$ cat config.mk
export PLATFORM = asap7
export DESIGN_NAME = tt_sweep_ctrl
export DESIGN_NICKNAME = d
export VERILOG_FILES = /design/src/rtl/tt_sweep_pkg.sv /design/src/rtl/tt_sweep_ctrl_dly.sv /design/src/rtl/tt_sweep_ctrl.sv
export SDC_FILE = /design/constraint.sdc
export NUM_CORES = 1
export LEC_CHECK = 0
export BUFFER_PORTS_ARGS = -buffer_cell BUFx2_ASAP7_75t_R
export CORE_MARGIN = 1.5
export CORE_UTILIZATION = 55
export CORNER = TC
export CTS_CLUSTER_DIAMETER = 8
export CTS_CLUSTER_SIZE = 12
export DETAILED_ROUTE_END_ITERATION = 8
export PLACE_DENSITY = 0.79
export SLEW_MARGIN = 20
export SYNTH_ARGS = -nofsm -noshare
export SYNTH_HDL_FRONTEND = slang
export SYNTH_SLANG_ARGS = --single-unit
export TNS_END_PERCENT = 5
$ cat constraint.sdc
# times in ps, capacitances in fF
create_clock -name clk -period 2310 [get_ports clk]
set_input_delay 693 -clock clk [delete_from_list [all_inputs] [get_ports clk]]
set_output_delay 693 -clock clk [all_outputs]
set_load 1 [all_outputs]
$ cat src/rtl/tt_sweep_pkg.sv
// tt_sweep_pkg: shared constants and types for the truth-table sweep sequencer.
//   N_IN_DEF  : default number of function inputs
//   tt_w()    : truth-table width (2**n) for an n-input function
//   sweep_state_t : sequencer state encoding
//   MAJ_EX_TT : golden table of the reference majority-graph function
package tt_sweep_pkg;

    localparam int N_IN_DEF = 7;

    function automatic int tt_w(input int n);
        return 1 << n;
    endfunction

    localparam int TT_W_DEF = tt_w(N_IN_DEF);

    typedef enum logic [1:0] {
        IDLE  = 2'd0,
        SWEEP = 2'd1,
        DRAIN = 2'd2,
        DONE  = 2'd3
    } sweep_state_t;

    localparam logic [127:0] MAJ_EX_TT = 128'hfeeaeae8ece8e8c0fce8e8c8e8a8a880;

endpackage

$ cat src/rtl/tt_sweep_ctrl_dly.sv
// tt_idx_delay: LAT-stage shift register carrying {valid, index} alongside the
// function-under-test pipeline. With LAT=0 it is a wire.
//   clk, rst            : clock, async active-high reset (clears all stages)
//   in_valid, in_idx    : index issued this cycle
//   out_valid, out_idx  : index whose response is on fn_out this cycle
module tt_idx_delay #(
    parameter int LAT = 0,
    parameter int IW  = 7
) (
    input  logic          clk,
    input  logic          rst,
    input  logic          in_valid,
    input  logic [IW-1:0] in_idx,
    output logic          out_valid,
    output logic [IW-1:0] out_idx
);

    // At least one stage is always declared so LAT=0 still elaborates cleanly;
    // the output mux bypasses it in that case.
    localparam int D = (LAT > 0) ? LAT : 1;

    logic [IW:0] pipe [D];

    always_ff @(posedge clk or posedge rst) begin
        if (rst) begin
            for (int i = 0; i < D; i++) pipe[i] <= '0;
        end else begin
            pipe[0] <= {in_valid, in_idx};
            for (int i = 1; i < D; i++) pipe[i] <= pipe[i-1];
        end
    end

    assign {out_valid, out_idx} = (LAT == 0) ? {in_valid, in_idx} : pipe[D-1];

endmodule

$ cat src/rtl/tt_sweep_ctrl.sv
// tt_sweep_ctrl: walks x through every minterm 0..TT_W-1, captures fn_out into
// truth_table and compares the capture against the expected table latched at
// start.
//   clk, rst      : clock, async active-high reset
//   start         : begin a sweep (accepted in IDLE or DONE)
//   expected      : golden table, latched on accepted start
//   busy, done    : sweep in progress / one-cycle results-final pulse
//   x, fn_out     : minterm to function-under-test, its response
//   truth_table   : captured responses
//   match, mismatch_cnt, first_err, err_valid : comparison results
//
// state | meaning
// IDLE  | waiting for start, results held
// SWEEP | issuing x = 0..TT_W-1, one per cycle
// DRAIN | last index issued, waiting LAT cycles for its response
// DONE  | results final, done high for this one cycle
module tt_sweep_ctrl
    import tt_sweep_pkg::*;
#(
    parameter int N_IN = N_IN_DEF,
    parameter int LAT  = 0
) (
    input  logic                   clk,
    input  logic                   rst,
    input  logic                   start,
    input  logic [tt_w(N_IN)-1:0]  expected,
    output logic                   busy,
    output logic                   done,
    output logic [N_IN-1:0]        x,
    input  logic                   fn_out,
    output logic [tt_w(N_IN)-1:0]  truth_table,
    output logic                   match,
    output logic [N_IN:0]          mismatch_cnt,
    output logic [N_IN-1:0]        first_err,
    output logic                   err_valid
);

    localparam int TT_W = tt_w(N_IN);
    localparam int DW   = (LAT > 1) ? $clog2(LAT) : 1;
    localparam logic [N_IN-1:0] X_LAST = N_IN'(TT_W - 1);

    sweep_state_t      state;
    logic [TT_W-1:0]   exp_q;
    logic [DW-1:0]     drain_cnt;

    logic              smp_valid;
    logic [N_IN-1:0]   smp_idx;
    logic              start_acc;

    logic [TT_W-1:0]   tt_nxt;
    logic [N_IN:0]     cnt_nxt;
    logic [N_IN-1:0]   first_nxt;
    logic              errv_nxt;

    assign busy      = (state == SWEEP) || (state == DRAIN);
    assign done      = (state == DONE);
    assign start_acc = start && ((state == IDLE) || (state == DONE));

    tt_idx_delay #(
        .LAT (LAT),
        .IW  (N_IN)
    ) u_dly (
        .clk       (clk),
        .rst       (rst),
        .in_valid  (state == SWEEP),
        .in_idx    (x),
        .out_valid (smp_valid),
        .out_idx   (smp_idx)
    );

    always_comb begin
        tt_nxt    = truth_table;
        cnt_nxt   = mismatch_cnt;
        first_nxt = first_err;
        errv_nxt  = err_valid;
        if (smp_valid) begin
            tt_nxt[smp_idx] = fn_out;
            if (fn_out != exp_q[smp_idx]) begin
                cnt_nxt = mismatch_cnt + (N_IN+1)'(1);
                if (!err_valid) begin
                    first_nxt = smp_idx;
                    errv_nxt  = 1'b1;
                end
            end
        end
    end

    always_ff @(posedge clk or posedge rst) begin
        if (rst) begin
            state        <= IDLE;
            x            <= '0;
            exp_q        <= '0;
            drain_cnt    <= '0;
            truth_table  <= '0;
            match        <= 1'b0;
            mismatch_cnt <= '0;
            first_err    <= '0;
            err_valid    <= 1'b0;
        end else begin
            truth_table  <= tt_nxt;
            mismatch_cnt <= cnt_nxt;
            first_err    <= first_nxt;
            err_valid    <= errv_nxt;

            // match uses the next-count so the final sample taken on the
            // edge into DONE is included and match is valid alongside done.
            case (state)
                SWEEP: begin
                    if (x == X_LAST) begin
                        if (LAT == 0) begin
                            state <= DONE;
                            match <= (cnt_nxt == '0);
                        end else begin
                            state <= DRAIN;
                        end
                        drain_cnt <= DW'((LAT > 0) ? LAT - 1 : 0);
                    end else begin
                        x <= x + N_IN'(1);
                    end
                end
                DRAIN: begin
                    if (drain_cnt == '0) begin
                        state <= DONE;
                        match <= (cnt_nxt == '0);
                    end else begin
                        drain_cnt <= drain_cnt - DW'(1);
                    end
                end
                DONE:    state <= IDLE;
                default: state <= IDLE;
            endcase

            // No sample can be in flight in IDLE/DONE, so overriding the
            // result registers here never drops a response.
            if (start_acc) begin
                state        <= SWEEP;
                x            <= '0;
                exp_q        <= expected;
                truth_table  <= '0;
                match        <= 1'b0;
                mismatch_cnt <= '0;
                first_err    <= '0;
                err_valid    <= 1'b0;
            end
        end
    end

endmodule
==> Implementation_results.wiki, run 1 <==
{| class="wikitable"
! Metric !! Value
|-
| Origin of the worst min-delay path || x[4]
|-
| Critical path start-end classification || register to output port
|-
| Maximum buffer depth of the clock tree || 3
|-
| Main synth FF type || DFFASRHQNx1_ASAP7_75t_R
|-
| TritonCTS clock tree || built
|-
| Violated checks || slew limit
|-
| Worst Path Required || about 1600 ps
|-
| Most frequent cells in the layout || 284 x BUFx2_ASAP7_75t_R, 282 x DFFASRHQNx1_ASAP7_75t_R, 282 x TIEHIx1_ASAP7_75t_R
|-
| Number of post-CTS setup repair buffers || 0
|-
| Final instance count without filler cells || roughly 2,200
|-
| Source-to-sink clock delay at the later pin of the worst-skew pair || 105 ps
|-
| Total chip power || between 0.0007 and 0.0008 W
|-
| Worst path slowest cell || DFFASRHQNx1_ASAP7_75t_R
|-
| Highest achievable clock rate || between 900 and 1000 MHz
|-
| End of the worst register-to-register path || first_err[0]
|-
| CP Launch Type || register
|-
| Pre-antenna DRT Iters || 4
|-
| Via density || 7.36
|-
| Count of input and output buffers || about 290
|-
| Status || finished, violations left
|-
| Kind of capture point of the worst setup path || output port
|-
| Commonest non-fill, non-tap cell in the layout || BUFx2_ASAP7_75t_R
|-
| M2 layer wirelength in the final routing || between 1500 and 2000 um
|-
| FF-to-FF setup slack || ~1600 ps
|-
| End point of the most critical hold path || first_err[4]
|-
| Post-detailed-route DRC marker count || 0
|-
| Gp weighted congestion || 0.542
|-
| Sequential cell area fraction in the yosys report || 49.2%
|-
| Worst Hold Class || register to register
|-
| HPWL after detailed placement || roughly 3600 um
|-
| Final design instance area without fill || between 200 and 300 um^2
|-
| Count of different cell masters after synthesis || 31
|-
| Area enclosed by the die boundary || ~520 um^2
|-
| Die Height || around 23 um
|-
| Critical Path Fanout Max || 27
|-
| Total wire length || approximately 5300 um
|-
| Fraction of final layout cells with drive strength greater than 1 || between 20 and 30%
|-
| Total of warnings raised by yosys || 1
|-
| Cell count of the worst reg-to-reg path || 10
|-
| Count of hold buffers inserted by post-cts repair || 0
|-
| Ys async rst share || 100%
|-
| Number of buffers added by the clock tree synthesis step || 28
|-
| Endpoints failing hold || 0
|-
| Number of fill cells in the layout || around 2,100
|-
| Post-place instance area || around 250 um^2
|-
| Chip Width || around 23 um
|-
| Longest individual stage delay on the worst path || between 100 and 150 ps
|-
| Buffer cell driving the clock tree root || BUFx4_ASAP7_75t_R
|-
| Critical path, cell by cell || INVx1, BUFx2
|-
| RSZ-0062 raised after global routing || no
|-
| First-iteration detailed-routing DRC count || ~500
|-
| Cell Area, Synth || approximately 220 um^2
|-
| Pwr dens || roughly 2800 nW/um^2
|-
| Cell row count || 73
|-
| Worst setup skew after layout || ~9 ps
|-
| Number of H-tree branching levels || 1
|-
| Antenna-violating nets left || 0
|-
| Arr. time, crit path || ~410 ps
|-
| Worst Hold Depth || 1
|-
| Worst rel slew slack || -1.31%
|-
| Overflow after GRT || 0
|-
| Total GRT Usage || 11.7%
|-
| Initial Util || 55.6%
|-
| Worst flop-to-flop path startpoint || x[1]
|-
| Routed M4 length || ~770 um
|-
| Share of the cycle needed by the critical path after routing || a little under half
|-
| Average cell area after synthesis || 0.139 um^2
|-
| Final worst path period need || 1108 ps
|-
| Maximum capacitance violations || 0
|-
| Cell count after placement || about 2,200
|-
| Wire length per cell || approximately 2.4 um
|-
| Vias in the first global route || roughly 14,000
|-
| Resize count post-CTS || 0
|-
| Core footprint || 391 um^2
|-
| Final layout net count || 2,178
|-
| P&R area growth vs syn || 16.8%
|-
| Leakage component of the power || ~170 nW
|-
| Number of clock sinks || roughly 280
|-
| Via count || between 15,000 and 20,000
|-
| Clock-pin slew of the registers on the worst-case setup and hold paths || between 15 and 20 ps
|-
| Flip-flop and latch count after synthesis || roughly 280
|-
| M3 wirelength from detailed routing || between 2000 and 3000 um
|-
| Slew at the pin closest to its max-slew limit || 324 ps
|-
| Global-route wire length before repair || between 8000 and 9000 um
|-
| Max-slew violation count || 11
|-
| Highest metal used || M5
|-
| Total I/O pin count || between 200 and 300
|-
| Fin Setup TNS || 0 ps
|-
| Final setup violation count || 0
|-
| Largest net degree at the start of global routing || between 150 and 200
|-
| Worst vdd ir || approximately 1.2 mV
|-
| Gate count of the mapped netlist || approximately 1,600
|-
| Total inserted antenna cells || 0
|}
## Yosys cell counts (2+ instances only)
cell | instances | area share [%]
NAND2x1_ASAP7_75t_R | 155 | 6.2
OAI21x1_ASAP7_75t_R | 98 | 5.3
AND3x1_ASAP7_75t_R | 131 | 5.3
XNOR2x2_ASAP7_75t_R | 9 | 0.66
AOI22x1_ASAP7_75t_R | 13 | 0.87
INVx1_ASAP7_75t_R | 213 | 4.3
AO21x1_ASAP7_75t_R | 96 | 3.9
BUFx2_ASAP7_75t_R | 122 | 4.1
OR2x2_ASAP7_75t_R | 9 | 0.36
OR3x1_ASAP7_75t_R | 152 | 6.1
BUFx3_ASAP7_75t_R | 4 | 0.16
BUFx6f_ASAP7_75t_R | 4 | 0.27
AO33x2_ASAP7_75t_R | 7 | 0.47
OA211x2_ASAP7_75t_R | 43 | 2.3
AND2x2_ASAP7_75t_R | 46 | 1.9
DFFASRHQNx1_ASAP7_75t_R | 282 | 49
AND2x4_ASAP7_75t_R | 2 | 0.13
OR4x1_ASAP7_75t_R | 7 | 0.33
NOR2x1_ASAP7_75t_R | 7 | 0.28
AOI21x1_ASAP7_75t_R | 9 | 0.48
OA21x2_ASAP7_75t_R | 144 | 6.8
## power breakdown
part           internal [W]   total, W  switching (W)
logic              0.000176   0.000355       0.000179
registers          0.000227   0.000273      0.0000455
clock network     0.0000465  0.0000945      0.0000480
## area by class of cell
type                       instances  area (um^2)  share of cell area (%)
clock buffer                      31         5.47                    2.16
clock inverter                     3        0.248                  0.0977
inverter                         214         9.42                    3.71
multi-input combinational        934         90.6                    35.7
sequential                       282          107                    42.2
tap                              146         4.26                    1.68
tie                              282         12.3                    4.86
timing repair buffer             304         24.4                    9.61
## worst max path at each step
stage,start,end,depth (start not counted)
finish,x[1],x[1],2
global route,x[1],x[1],2
CTS,x[1],x[1],2
detailed placement,start,truth_table[15],4
global placement,start,truth_table[28],4
floorplan,rst,err_valid,1
## metal layers
metal	vias up	track usage (%)
M7	-	0
M6	0	0
M5	0	2.35
M4	186	3.77
M3	1316	23.6
M2	8841	27.6
M1	5824	-
## kinds of logic (layout without fill, tap and decap cells)
group	count (synthesis)	count (layout)	synth area share, %
compound gates	414	414	20.3
xor+xnor	10	10	0.745
buf+inv	346	552	9.02
flops	282	282	49.2
other cells	1	282	0.0201
simple gates	510	510	20.7
## worst max-delay path: cells and delay by family (launching register included)
kind | cells | cell delay (ps)
flip-flops | 1 | 144
buffers and inverters | 2 | 165
## flip-flops by register name (all words and copies together), names as in the netlist
name / flops
mismatch_cnt: 8
match: 1
x: 7
state: 2
exp_q: 128
err_valid: 1
truth_table: 128
first_err: 7
## metrics by stage
step                      hold WS [ps]  setup WS, ps  util (%)
after floorplan                   68.3           837         -
after global placement            67.3          1292      62.9
after detailed placement          67.6          1290      62.9
after CTS                         66.2          1202      64.4
after global routing              66.1          1185      64.9
final                             63.8          1202      64.9
Power figures use the tool's default switching activity.
==> run 2: changes to the inputs <==
Settings changed: ABC_AREA from default to 1, CORE_UTILIZATION 55 to 52.
Clock period 2310 ps to 1014 ps, I/O delays scaled along.
==> run 2 against run 1 <==
Net effect: the flow still finishes with violations (slew limit); critical path type unchanged; non-clock buffer count down 7; clock skew is 1.3 ps higher; hold slack improved by 5.9 ps; global-route usage down 0.37 points; wire length increased by 2.0%; critical path depth increased by 1; critical endpoint is now x[2]; count of clock-buffer cells in the layout rose by 5; clock power increased to 2.5 times the previous value; combinational power rose by 68%; flip-flop and latch count did not move; total power rose by 79%; die area increased by 7.8%; largest power group unchanged.
==> Implementation_results.wiki, run 2 <==
{| class="wikitable"
! Metric !! Value
|-
| Critical path start-end classification || register to output port
|-
| Wire length per cell || ~2.3 um
|-
| Total I/O pin count || roughly 290
|-
| Flip-flop and latch count after synthesis || approximately 280
|-
| Worst Hold Depth || 2
|-
| Worst vdd ir || 1.73 mV
|-
| Net load switching power || 0.000544 W
|-
| Max-slew violation count || 53
|-
| Via count || approximately 16,000
|-
| Gp weighted congestion || between 0.5 and 0.6
|-
| Endpoints failing hold || 0
|-
| Worst path slowest cell || INVx2_ASAP7_75t_R
|-
| Maximum capacitance violations || 0
|-
| Count of hold buffers inserted by post-cts repair || 0
|-
| Post-detailed-route DRC marker count || 0
|-
| Count of different cell masters after synthesis || 34
|-
| Worst Hold Class || register to register
|-
| Kind of capture point of the worst setup path || output port
|-
| Critical path, cell by cell || BUFx3, INVx2, BUFx2
|-
| RSZ-0062 raised after global routing || no
|-
| Average cell area after synthesis || ~0.13 um^2
|-
| Violated checks || slew limit
|-
| Leading registers by flop count || exp_q (128), truth_table (128), mismatch_cnt (8)
|-
| Number of logic stages on the critical path including buffering || 3
|-
| Share of total power in combinational logic || 46.3%
|-
| HPWL after detailed placement || between 3000 and 4000 um
|-
| Cell type contributing the most total cell area after synthesis || DFFASRHQNx1_ASAP7_75t_R
|-
| Total chip power || 0.00129 W
|-
| Routed M4 length || a little over 700 um
|-
| Number of post-CTS setup repair buffers || 0
|-
| Reg power frac || between 30% and 40%
|-
| TritonCTS clock tree || built
|-
| CP Launch Type || register
|-
| Worst setup skew after layout || between 10 and 15 ps
|-
| Buffer cell driving the clock tree root || BUFx4_ASAP7_75t_R
|-
| Count of input and output buffers || 285
|-
| Status || finished, violations left
|-
| Pre-antenna DRT Iters || 4
|-
| Total GRT Usage || between 10% and 20%
|-
| Fraction of final layout cells with drive strength greater than 1 || between 20% and 30%
|-
| Final setup violation count || 0
|-
| Clock network fraction of total power || a little under a fifth
|-
| Total inserted antenna cells || 0
|-
| Chip Width || roughly 24 um
|-
| Setup slack after layout || 342 ps
|-
| Biggest area contributors in the synthesized netlist || DFFASRHQNx1_ASAP7_75t_R 48%, AO21x1_ASAP7_75t_R 10%, NOR2x1_ASAP7_75t_R 7.0%
|-
| Most used standard cells in the synthesized netlist || 330 x INVx1_ASAP7_75t_R, 282 x DFFASRHQNx1_ASAP7_75t_R, 259 x AO21x1_ASAP7_75t_R
|-
| Worst slack, placed || 308 ps
|-
| Longest individual stage delay on the worst path || about 82 ps
|-
| Fin Setup TNS || 0 ps
|-
| Worst path top cell family by delay || buffers and inverters
|-
| Total wire length || approximately 5400 um
|-
| Ys async rst share || 100%
|-
| Number of buffers added by the clock tree synthesis step || 30
|-
| First-iteration detailed-routing DRC count || around 440
|-
| Total of warnings raised by yosys || 1
|-
| Highest achievable clock rate || between 1000 and 1500 MHz
|-
| Source-to-sink clock delay at the later pin of the worst-skew pair || about 110 ps
|-
| Sequential cell area fraction in the yosys report || between 40% and 50%
|-
| Clock-pin slew of the registers on the worst-case setup and hold paths || 17 ps
|-
| Final Hold Slack || ~70 ps
|-
| Largest net degree at the start of global routing || between 150 and 200
|-
| Resize count post-CTS || 0
|-
| Via density || between 6 and 7
|-
| Most repeated cell in the gate-level netlist after synthesis || INVx1_ASAP7_75t_R
|-
| Gate count of the mapped netlist || ~1,700
|-
| Initial Util || between 50% and 60%
|-
| Area enclosed by the die boundary || around 560 um^2
|-
| Antenna-violating nets left || 0
|-
| Commonest non-fill, non-tap cell in the layout || INVx1_ASAP7_75t_R
|-
| Maximum buffer depth of the clock tree || 3
|-
| M2 layer wirelength in the final routing || about 1900 um
|-
| P&R area growth vs syn || 17.6%
|-
| Global-route wire length before repair || ~8200 um
|-
| Overflow after GRT || 0
|-
| Bufs and invs on worst path || 3
|-
| Leakage component of the power || between 150 and 200 nW
|-
| Cell Area, Synth || roughly 220 um^2
|-
| Vias in the first global route || roughly 15,000
|-
| Switching power as a share of total power || a little over two fifths
|-
| Top cell type's share of synthesized area || between 40% and 50%
|-
| Arr. time, crit path || between 300 and 400 ps
|-
| Pwr dens || 4910 nW/um^2
|-
| M3 wirelength from detailed routing || around 2600 um
|-
| Total internal power || between 0.0007 and 0.0008 W
|-
| Share of the cycle needed by the critical path after routing || 66.3%
|-
| Cell row count || between 70 and 80
|-
| Final worst path period need || between 600 and 700 ps
|-
| Critical Path Fanout Max || 23
|-
| Final layout net count || between 2,000 and 2,500
|-
| Number of H-tree branching levels || 1
|-
| Core footprint || ~420 um^2
|-
| Worst Path Required || between 700 and 800 ps
|-
| Number of clock sinks || 282
|-
| Main synth FF type || DFFASRHQNx1_ASAP7_75t_R
|-
| Die Height || approximately 24 um
|-
| Slew at the pin closest to its max-slew limit || 359 ps
|-
| Cell count of the worst reg-to-reg path || 8
|-
| Most frequent cells in the layout || 328 x INVx1_ASAP7_75t_R, 287 x BUFx2_ASAP7_75t_R, 282 x DFFASRHQNx1_ASAP7_75t_R, 282 x TIEHIx1_ASAP7_75t_R, 259 x AO21x1_ASAP7_75t_R
|-
| Worst rel slew slack || -12.2%
|}
## run 2: power groups by stage
stage                     Sequential, W  Clock (W)  Combinational (W)
after global routing           0.000460   0.000251           0.000630
after global placement         0.000461          0           0.000585
after detailed placement       0.000461          0           0.000595
after CTS                      0.000455   0.000240           0.000596
final                          0.000455   0.000237           0.000598
after floorplan                0.000453          0           0.000530
## run 2: logic make-up after synthesis
logic type      Yosys count  share of synthesized area, %
compound gates          517                          23.4
simple gates            456                          18.3
buf+inv                 426                          9.97
flops                   282                          47.8
xor+xnor                  7                         0.509
other cells               1                        0.0196
## run 2: per-stage QoR
| step | instance area (um^2) | util (%) | std cells |
|---|---|---|---|
| final | 263 | 61.9 | 2370 |
| after global routing | 263 | 61.9 | 2370 |
| after CTS | 262 | 61.6 | 2367 |
| after detailed placement | 255 | 60.0 | 2325 |
| after global placement | 255 | 60.0 | 2325 |
| after floorplan | 236 | - | 1970 |
## run 2: final timing paths
check | start | endpoint | slack [ps]
max | x[2] | x[2] | 342
min | first_err[6] | first_err[6] | 70
max reg2reg | state[1] | exp_q[65] | 387
min reg2reg | first_err[6] | first_err[6] | 70
max in group asynchronous | rst | truth_table[24] | 573
min in group asynchronous | rst | truth_table[91] | 203
## run 2: area by class of cell
| cell class | count | area (um^2) |
|---|---|---|
| clock buffer | 36 | 6.23 |
| clock inverter | 6 | 0.539 |
| fill | 2268 | 161 |
| inverter | 335 | 15.0 |
| multi-input combinational | 980 | 94.4 |
| sequential | 282 | 107 |
| tap | 152 | 4.43 |
| tie | 282 | 12.3 |
| timing repair buffer | 297 | 23.1 |
## run 2: layer usage
metal,vias up,GRT usage [%]
M5,2,2.04
M6,0,0
M2,8957,26.5
M3,1203,23.3
M4,182,3.67
M7,-,0
M1,6005,-
## run 2: worst register-to-register path, delay by kind of cell, from the launching register on
kind / cells / stage delay, ps
compound gates: 1 / 30
buf+inv: 4 / 248
flops: 1 / 64
simple gates: 3 / 274
==> run 3: changes to the inputs <==
Settings changed: ABC_AREA 1 to 0.
Clock period 1014 ps to 590 ps, I/O delays scaled along.
==> run 3 against run 2 <==
Net effect: the run now ends clean; wire length down 0.99%; die area fell by 2.6%; count of clock-buffer cells in the layout is 7 lower; first-iteration DRC count increased by 12%; critical path depth grew 8; global-route usage fell by 0.064 points; flip-flop and latch count unchanged; utilization fell by 0.69 points; hold slack got worse by 4.9 ps; largest cell class unchanged.
==> Implementation_results.wiki, run 3 (same netlist as run 1, synthesis figures left out) <==
{| class="wikitable"
! Metric !! Value
|-
| Critical path, cell by cell || BUFx24, OA211x2, OR3x1, AO33x2, OR4x1, OA211x2, XNOR2x1, BUFx3, NOR2x2, AND2x4, OA211x2
|-
| Fin Setup TNS || 0 ps
|-
| Fraction of final layout cells with drive strength greater than 1 || between 20% and 30%
|-
| Cell count after placement || 2,179
|-
| Utilization of the core after routing || 61.3%
|-
| Maximum buffer depth of the clock tree || 3
|-
| Share of the cycle needed by the critical path after routing || a little over nine tenths
|-
| Kind of capture point of the worst setup path || register
|-
| Source-to-sink clock delay at the later pin of the worst-skew pair || between 100 and 150 ps
|-
| Longest individual stage delay on the worst path || roughly 90 ps
|-
| Global-route wire length before repair || between 8000 and 9000 um
|-
| Leakage component of the power || 173 nW
|-
| Final setup violation count || 0
|-
| Largest net degree at the start of global routing || 144
|-
| Gp weighted congestion || roughly 0.54
|-
| HPWL after detailed placement || 3740 um
|-
| Most frequent cells in the layout || 286 x BUFx2_ASAP7_75t_R, 282 x DFFASRHQNx1_ASAP7_75t_R, 282 x TIEHIx1_ASAP7_75t_R
|-
| Antenna-violating nets left || 0
|-
| Worst setup skew after layout || 6.73 ps
|-
| Pre-antenna DRT Iters || 4
|-
| Worst rel slew slack || a little over two fifths
|-
| Vias in the first global route || 14,100
|-
| Endpoints failing hold || 0
|-
| Die Height || 23.4 um
|-
| Wire length per cell || 2.41 um
|-
| P&R area growth vs syn || 16.6%
|-
| Max-slew violation count || 0
|-
| Critical Path Fanout Max || 86
|-
| Worst path top cell family by delay || compound AO/OA/AOI/OAI gates
|-
| Slew at the pin closest to its max-slew limit || approximately 180 ps
|-
| Clock-pin slew of the registers on the worst-case setup and hold paths || roughly 17 ps
|-
| Count of hold buffers inserted by post-cts repair || 0
|-
| Commonest non-fill, non-tap cell in the layout || BUFx2_ASAP7_75t_R
|-
| RSZ-0062 raised after global routing || no
|-
| Via count || around 16,000
|-
| Resize count post-CTS || 0
|-
| Post-detailed-route DRC marker count || 0
|-
| Cell row count || 75
|-
| Total chip power || between 0.002 and 0.003 W
|-
| Highest achievable clock rate || around 1700 MHz
|-
| Worst Hold Class || register to register
|-
| Buffer cell driving the clock tree root || BUFx4_ASAP7_75t_R
|-
| Worst Path Required || around 670 ps
|-
| Count of input and output buffers || 285
|-
| Total inserted antenna cells || 0
|-
| Worst vdd ir || about 4 mV
|-
| Setup slack after layout || around 15 ps
|-
| Number of clock sinks || 282
|-
| CP Launch Type || register
|-
| Chip Width || roughly 23 um
|-
| First-iteration detailed-routing DRC count || around 500
|-
| Worst slack, placed || 66.7 ps
|-
| Most Frequent Cell on Critical Path || OA211x2_ASAP7_75t_R
|-
| Number of H-tree branching levels || 1
|-
| Arr. time, crit path || between 600 and 700 ps
|-
| Worst path slowest cell || DFFASRHQNx1_ASAP7_75t_R
|-
| Leading registers by flop count || exp_q (128), truth_table (128), mismatch_cnt (8)
|-
| Area enclosed by the die boundary || approximately 550 um^2
|-
| Pwr dens || 11,100 nW/um^2
|-
| Number of buffers added by the clock tree synthesis step || 27
|-
| Number of fill cells in the layout || 2,196
|-
| Overflow after GRT || 0
|-
| Final worst path period need || between 500 and 600 ps
|-
| Final layout net count || 2,191
|-
| TritonCTS clock tree || built
|-
| Bufs and invs on worst path || 2
|-
| Initial Util || between 50% and 60%
|-
| Via density || 7.37
|-
| Critical path start-end classification || register to register
|-
| Total GRT Usage || approximately 11%
|-
| Maximum capacitance violations || 0
|-
| Number of post-CTS setup repair buffers || 0
|-
| Final instance count without filler cells || 2,210
|-
| Total wire length || 5320 um
|-
| Total I/O pin count || between 200 and 300
|-
| Status || finished, final reports clean
|-
| Core footprint || 413 um^2
|}
==> run 3: cell types whose count changed in the layout (fill, tap and decap cells not counted), sizes merged, moves of 92 or more <==
cell / change
AND3: +106
OR3: +146
AO21: -163
INV: -126
AND2: -120
NAND2: +92
NOR2: -176
==> run 3: path summary, 6_finish.rpt <==
| path | slack (ps) | startpoint | to | cells past startpoint |
|---|---|---|---|---|
| max in group asynchronous | 372 | rst | mismatch_cnt[7] | 3 |
| min in group asynchronous | 92 | rst | truth_table[41] | 2 |
| worst max register to register | 15 | x[0] | first_err[0] | 11 |
| worst min register to register | 65 | x[4] | first_err[4] | 1 |
| worst max-delay path | 15 | x[0] | first_err[0] | 11 |
| worst min-delay path | 65 | x[4] | first_err[4] | 1 |
==> run 3: through the flow <==
stage / hold WS, ps / instance area, um^2
3_5_place_dp: 67.6 / 248
4_1_cts: 64.3 / 253
5_1_grt: 68.3 / 253
3_3_place_gp: 67.4 / 248
2_1_floorplan: 68.3 / 229
6_report: 64.8 / 253
==> run 3: power breakdown <==
group,internal (W),switching (W)
clock network,0.000150,0.000179
logic,0.000700,0.000702
registers,0.000890,0.000180
==> run 3: layout make-up <==
cell class                 instances  area (um^2)  area share, %
multi-input combinational        934         90.6           35.8
tap                              150         4.37           1.73
tie                              282         12.3           4.87
clock buffer                      29         4.65           1.84
sequential                       282          107           42.2
inverter                         214         9.48           3.74
timing repair buffer             318         24.8           9.81
clock inverter                     1       0.0729         0.0288
==> run 3: per-layer routing <==
layer / wire length [um] / GRT usage [%] / up-vias
M7: 0 / 0 / -
M6: 0 / 0 / 0
M3: 2590 / 22.5 / 1349
M1: - / - / 5847
M4: 682 / 3.08 / 176
M5: 190 / 2.47 / 0
M2: 1870 / 27.3 / 8910
